<file path="src/rtl/bit_serial_alu_ctrl.sv">
// Sequencer for a shared 1-bit ALU slice: walks captured operands LSB-first over
// WIDTH cycles, collects the slice outputs and presents a held full-width result.
module bit_serial_alu_ctrl #(
    parameter int WIDTH = 32
) (
    input  logic             clk,
    input  logic             reset,
    input  logic             start,
    input  logic [5:0]       funct,
    input  logic [WIDTH-1:0] op_a,
    input  logic [WIDTH-1:0] op_b,
    output logic             busy,
    output logic             done,
    output logic [WIDTH-1:0] result,
    output logic             carry_out,
    output logic             overflow,
    output logic             illegal,
    output logic             slice_a,
    output logic             slice_b,
    output logic             slice_cin,
    output logic [5:0]       slice_sel,
    output logic             slice_less,
    input  logic             slice_out,
    input  logic             slice_cout
);

    localparam int CW = (WIDTH > 2) ? $clog2(WIDTH) : 1;

    localparam logic [5:0] F_AND = 6'h24;
    localparam logic [5:0] F_OR  = 6'h25;
    localparam logic [5:0] F_ADD = 6'h20;
    localparam logic [5:0] F_SUB = 6'h22;
    localparam logic [5:0] F_SLT = 6'h2A;

    typedef enum logic [1:0] {
        IDLE = 2'd0,
        RUN  = 2'd1,
        FIN  = 2'd2
    } state_t;

    state_t state_reg, state_next;

    logic [WIDTH-1:0] a_reg, b_reg, shift_reg;
    logic [5:0]       funct_reg;
    logic [CW-1:0]    cnt_reg;
    logic             carry_reg;
    logic             cin_msb_reg, cout_msb_reg;
    logic             last_bit;
    logic             is_sub_like;
    logic             is_arith;
    logic             overflow_bit;

    function automatic logic is_legal(input logic [5:0] f);
        return (f == F_AND) || (f == F_OR) || (f == F_ADD) || (f == F_SUB) || (f == F_SLT);
    endfunction

    assign last_bit     = (cnt_reg == CW'(WIDTH - 1));
    assign is_sub_like  = (funct_reg == F_SUB) || (funct_reg == F_SLT);
    assign is_arith     = (funct_reg == F_ADD) || (funct_reg == F_SUB);
    assign overflow_bit = cin_msb_reg ^ cout_msb_reg;

    assign busy       = (state_reg != IDLE);
    assign done       = (state_reg == FIN);
    assign slice_less = 1'b0;

    always_ff @(posedge clk or posedge reset) begin
        if (reset) begin
            state_reg <= IDLE;
        end else begin
            state_reg <= state_next;
        end
    end

    always_comb begin
        state_next = state_reg;
        case (state_reg)
            IDLE: begin
                if (start) begin
                    state_next = is_legal(funct) ? RUN : FIN;
                end
            end
            RUN: begin
                if (last_bit) begin
                    state_next = FIN;
                end
            end
            FIN:     state_next = IDLE;
            default: state_next = IDLE;
        endcase
    end

    // Slice drives are live only while bits are being walked.
    always_comb begin
        slice_a   = 1'b0;
        slice_b   = 1'b0;
        slice_cin = 1'b0;
        slice_sel = 6'h00;
        if (state_reg == RUN) begin
            slice_a   = a_reg[cnt_reg];
            slice_b   = b_reg[cnt_reg];
            slice_sel = (funct_reg == F_SLT) ? F_SUB : funct_reg;
            slice_cin = (cnt_reg == '0) ? is_sub_like : carry_reg;
        end
    end

    always_ff @(posedge clk or posedge reset) begin
        if (reset) begin
            a_reg        <= '0;
            b_reg        <= '0;
            funct_reg    <= '0;
            shift_reg    <= '0;
            cnt_reg      <= '0;
            carry_reg    <= 1'b0;
            cin_msb_reg  <= 1'b0;
            cout_msb_reg <= 1'b0;
            result       <= '0;
            carry_out    <= 1'b0;
            overflow     <= 1'b0;
            illegal      <= 1'b0;
        end else begin
            case (state_reg)
                IDLE: begin
                    if (start) begin
                        a_reg     <= op_a;
                        b_reg     <= op_b;
                        funct_reg <= funct;
                        cnt_reg   <= '0;
                        carry_reg <= 1'b0;
                    end
                end
                RUN: begin
                    shift_reg <= {slice_out, shift_reg[WIDTH-1:1]};
                    carry_reg <= slice_cout;
                    cnt_reg   <= cnt_reg + CW'(1);
                    if (last_bit) begin
                        cin_msb_reg  <= slice_cin;
                        cout_msb_reg <= slice_cout;
                    end
                end
                FIN: begin
                    carry_out <= 1'b0;
                    overflow  <= 1'b0;
                    illegal   <= 1'b0;
                    if (!is_legal(funct_reg)) begin
                        result  <= '0;
                        illegal <= 1'b1;
                    end else if (funct_reg == F_SLT) begin
                        // Signed less-than: sign of A-B corrected by overflow.
                        result <= {{(WIDTH-1){1'b0}}, shift_reg[WIDTH-1] ^ overflow_bit};
                    end else begin
                        result <= shift_reg;
                        if (is_arith) begin
                            carry_out <= cout_msb_reg;
                            overflow  <= overflow_bit;
                        end
                    end
                end
                default: ;
            endcase
        end
    end

endmodule

</file>
<file path="config.mk">
export PLATFORM = ihp-sg13g2
export DESIGN_NAME = bit_serial_alu_ctrl
export DESIGN_NICKNAME = d
export VERILOG_FILES = /design/src/rtl/bit_serial_alu_ctrl.sv
export SDC_FILE = /design/constraint.sdc
export NUM_CORES = 1
export LEC_CHECK = 0
export BUFFER_PORTS_ARGS = -buffer_cell sg13g2_buf_2
export CORE_MARGIN = 20
export CORE_UTILIZATION = 56
export DETAILED_ROUTE_END_ITERATION = 6
export HOLD_SLACK_MARGIN = 0.05
export MAX_ROUTING_LAYER = Metal4
export PLACE_DENSITY = 0.82
export REMOVE_ABC_BUFFERS = 1
export SYNTH_ARGS = -nofsm -noshare
export SYNTH_HDL_FRONTEND = slang
export SYNTH_SLANG_ARGS = --single-unit
</file>
<file path="constraint.sdc">
create_clock -name clk -period 3.5 [get_ports clk]
set_clock_uncertainty 0.2 [all_clocks]
set_input_delay 0.175 -clock clk [delete_from_list [all_inputs] [get_ports clk]]
set_output_delay 0.175 -clock clk [all_outputs]
set_load 0.005 [all_outputs]
</file>
==> reports/qor.yml <==
power_density_nw_per_um2: 342.2
max_freq_mhz: 421.9
ant_nets: 0
h-tree-depth: 5
cts_buffers: 49
vias: 4819
grt_antenna_before_repair: 0
setup_slack_ps: 1130
synth_top_cell_area_share: 0.5933
synth_cell_types: 33
grt.metal2_usage: 0.2358
yosys-top-cells-count: "dfrbpq_1, mux2_1, nand2_1"
coreArea_sq_um: 21100
combPwrFrac: 0.120
wl_metal4_um: 789
period_share: 0.6772
dr.first_iter.drc_count: 209
ys_ff_latch: 147
wl_per_cell_um: 29.44
nets: 861
synth_ff_type: "dfrbpq_1"
avgSynthCellArea_sq_um: 23.57
seq_power_share: 0.516
p_switching_mw: 0.9913
grt_max_degree: 17
filler_cell_count: 763
start_kind: "flop"
cp_data_required_time_ps: 3120
cts_resized: 0
netlist_area_sq_um: 12140
grt_usage: 0.1249
worstSetupEndpointType: "output pin"
busiest_layer: "Metal2"
grt_pass1_vias: 5151
max-vdd-ir-drop_mv: 2.914
fp.dieArea_sq_um: 35050
clkLatencyLatePin_ps: 370
route.layer.metal2.wl_um: 12970
startpoint: "cnt_reg[2]"
p_sw_frac: 0.1835
worst-path-max-fanout: 8
final.setup.tns_ps: 0
power.internal_mw: 4.410
p_clk_frac: 0.364
period_needed_ps: 2370
min-delay-path-class: "flop to flop"
routed-wl-metal3_um: 9704
drt_first_pass_iters: 4
synth.area.top_cells: "dfrbpq_1, mux2_1, nand2_1, mux4_1, o21ai_1"
diodes: 0
drv_cap: 0
finalMaxSlewViolations: 0
tightest_slew_ps: 358.0
clockBufferDepth: 3
area_delta_synth_final_pct: 30.03
violations: "fanout limit"
worstHoldStart: "result[4]"
drc_errors: 0
rsz0062_at_grt: "false"
pre_cts_slack_ps: 1546
globalplace.congestion: 0.6848
wirelength_um: 23470
gr-usage-metal4: 0.004807
outcome: "complete, but fails checks"
metal3_usage: 0.1318
portBuffers: 120
cts_tree: "done"
clk_pin_slew_ps: 30
num_rows: 38
ys_warn_count: 1
syn_inst: 515
relSlewSlack: 0.8572
ioPinCount: 122
synth_most_common_cell: "dfrbpq_1"
dp_hpwl_um: 15870
die_x_um: 187.2
path_class: "flop to output pin"
chipHeight_um: 187.2
r2r-start: "state_reg[0]"
drive_above_1_share: 0.2258
synth.largest_area_cell: "dfrbpq_1"
p_leak_nw: 495.0
synth_seq_area_share: 0.5933
grt_pass1_wl_um: 36760
taps: 0
drv_fanout: 1
initial_core_util: 0.5753
hold_viol: 0
cp.arrival_ps: 2000
overflow: 0
finalSetupViolCount: 0
via_per_inst: 6.046
cts-root-buf: "buf_8"
clock-sinks: 147
cell type report:
class	count	area, sq um	share of cell area
tie cells	1	7.258	0.0004598
clock buffers	49	1504	0.09530
flip-flops and latches	147	7201	0.4563
multi-input cells	316	4166	0.2639
inverters	14	79.83	0.005058
clock inverters	13	70.76	0.004483
repair buffers	257	2754	0.1745
kinds of logic (layout without fill, tap and decap cells):
family / count (synthesis) / after routing / share of synthesized area
buffers and inverters: 51 / 333 / 0.06293
AOI/OAI and AO/OA: 65 / 65 / 0.05259
xor gates and xnor gates: 2 / 2 / 0.002392
other: 1 / 1 / 0.0005979
DFF: 147 / 147 / 0.5933
and+or+nand+nor: 127 / 127 / 0.08416
muxes: 122 / 122 / 0.2040
final timing paths:
path / cells after the start / to / slack (ps)
worst max-delay path: 9 / slice_b / 1130
min in group asynchronous: 3 / b_reg[15] / 370
worst min register to register: 2 / result[4] / 80
worst max register to register: 7 / b_reg[25] / 1610
worst min-delay path: 2 / result[4] / 80
max in group asynchronous: 7 / result[7] / 1780
worst max-delay path, cell delays in order, from the launching register on:
cell      delay (ps)
dfrbpq_1         230
buf_1            190
buf_1            250
buf_1            240
mux2_1           210
a22oi_1          100
nor2_1            50
nor4_1           150
nor3_1           110
buf_2            100
placed cells by master (no fill, tap or decap):
cell,count
a21o_1,5
a21oi_1,3
a21oi_2,1
a221oi_1,2
a22oi_1,8
and2_1,8
and2_2,1
and3_1,1
buf_1,63
buf_16,16
buf_2,120
buf_8,33
dfrbpq_1,147
dlygate4sd3_1,74
inv_1,25
inv_2,2
mux2_1,107
mux2_2,2
mux4_1,13
nand2_1,77
nand2_2,1
nand2b_1,10
nand3_1,3
nand4_1,1
nor2_1,8
nor2_2,3
nor2b_1,3
nor2b_2,1
nor3_1,7
nor4_1,3
o21ai_1,46
tielo,1
xnor2_1,2
repair_timing:
item                                   in CTS  in global routing
setup buffers                               0                  0
endpoints found under the hold margin      83                  0
hold buffers                               74                  0
per-layer routing:
metal | vias to the layer above | share of wire
Metal4 | 0 | 0.034
Metal3 | 101 | 0.41
Metal5 | - | 0
Metal2 | 2242 | 0.55
Metal1 | 2476 | -
metrics by stage:
step | power, mW | cell area [sq um] | std cells | utilization | hold slack (ps)
3_5_place_dp | 3.391 | 13000 | 661 | 0.6162 | 76.14
3_3_place_gp | 3.367 | 13000 | 661 | 0.6162 | 71.38
4_1_cts | 5.405 | 15780 | 797 | 0.7481 | 85.59
6_report | 5.402 | 15780 | 797 | 0.7481 | 80.44
2_1_floorplan | 3.253 | 11450 | 478 | - | 66.78
5_1_grt | 5.578 | 15780 | 797 | 0.7481 | 101.9
power by group through the flow:
stage	Clock (mW)	Sequential, mW	Combinational [mW]
final	1.96	2.79	0.649
after detailed placement	0	2.81	0.586
after floorplan	0	2.77	0.481
after CTS	1.97	2.79	0.641
after global routing	2.06	2.82	0.700
after global placement	0	2.80	0.572
Note: power is estimated with default switching activity, not from simulation.
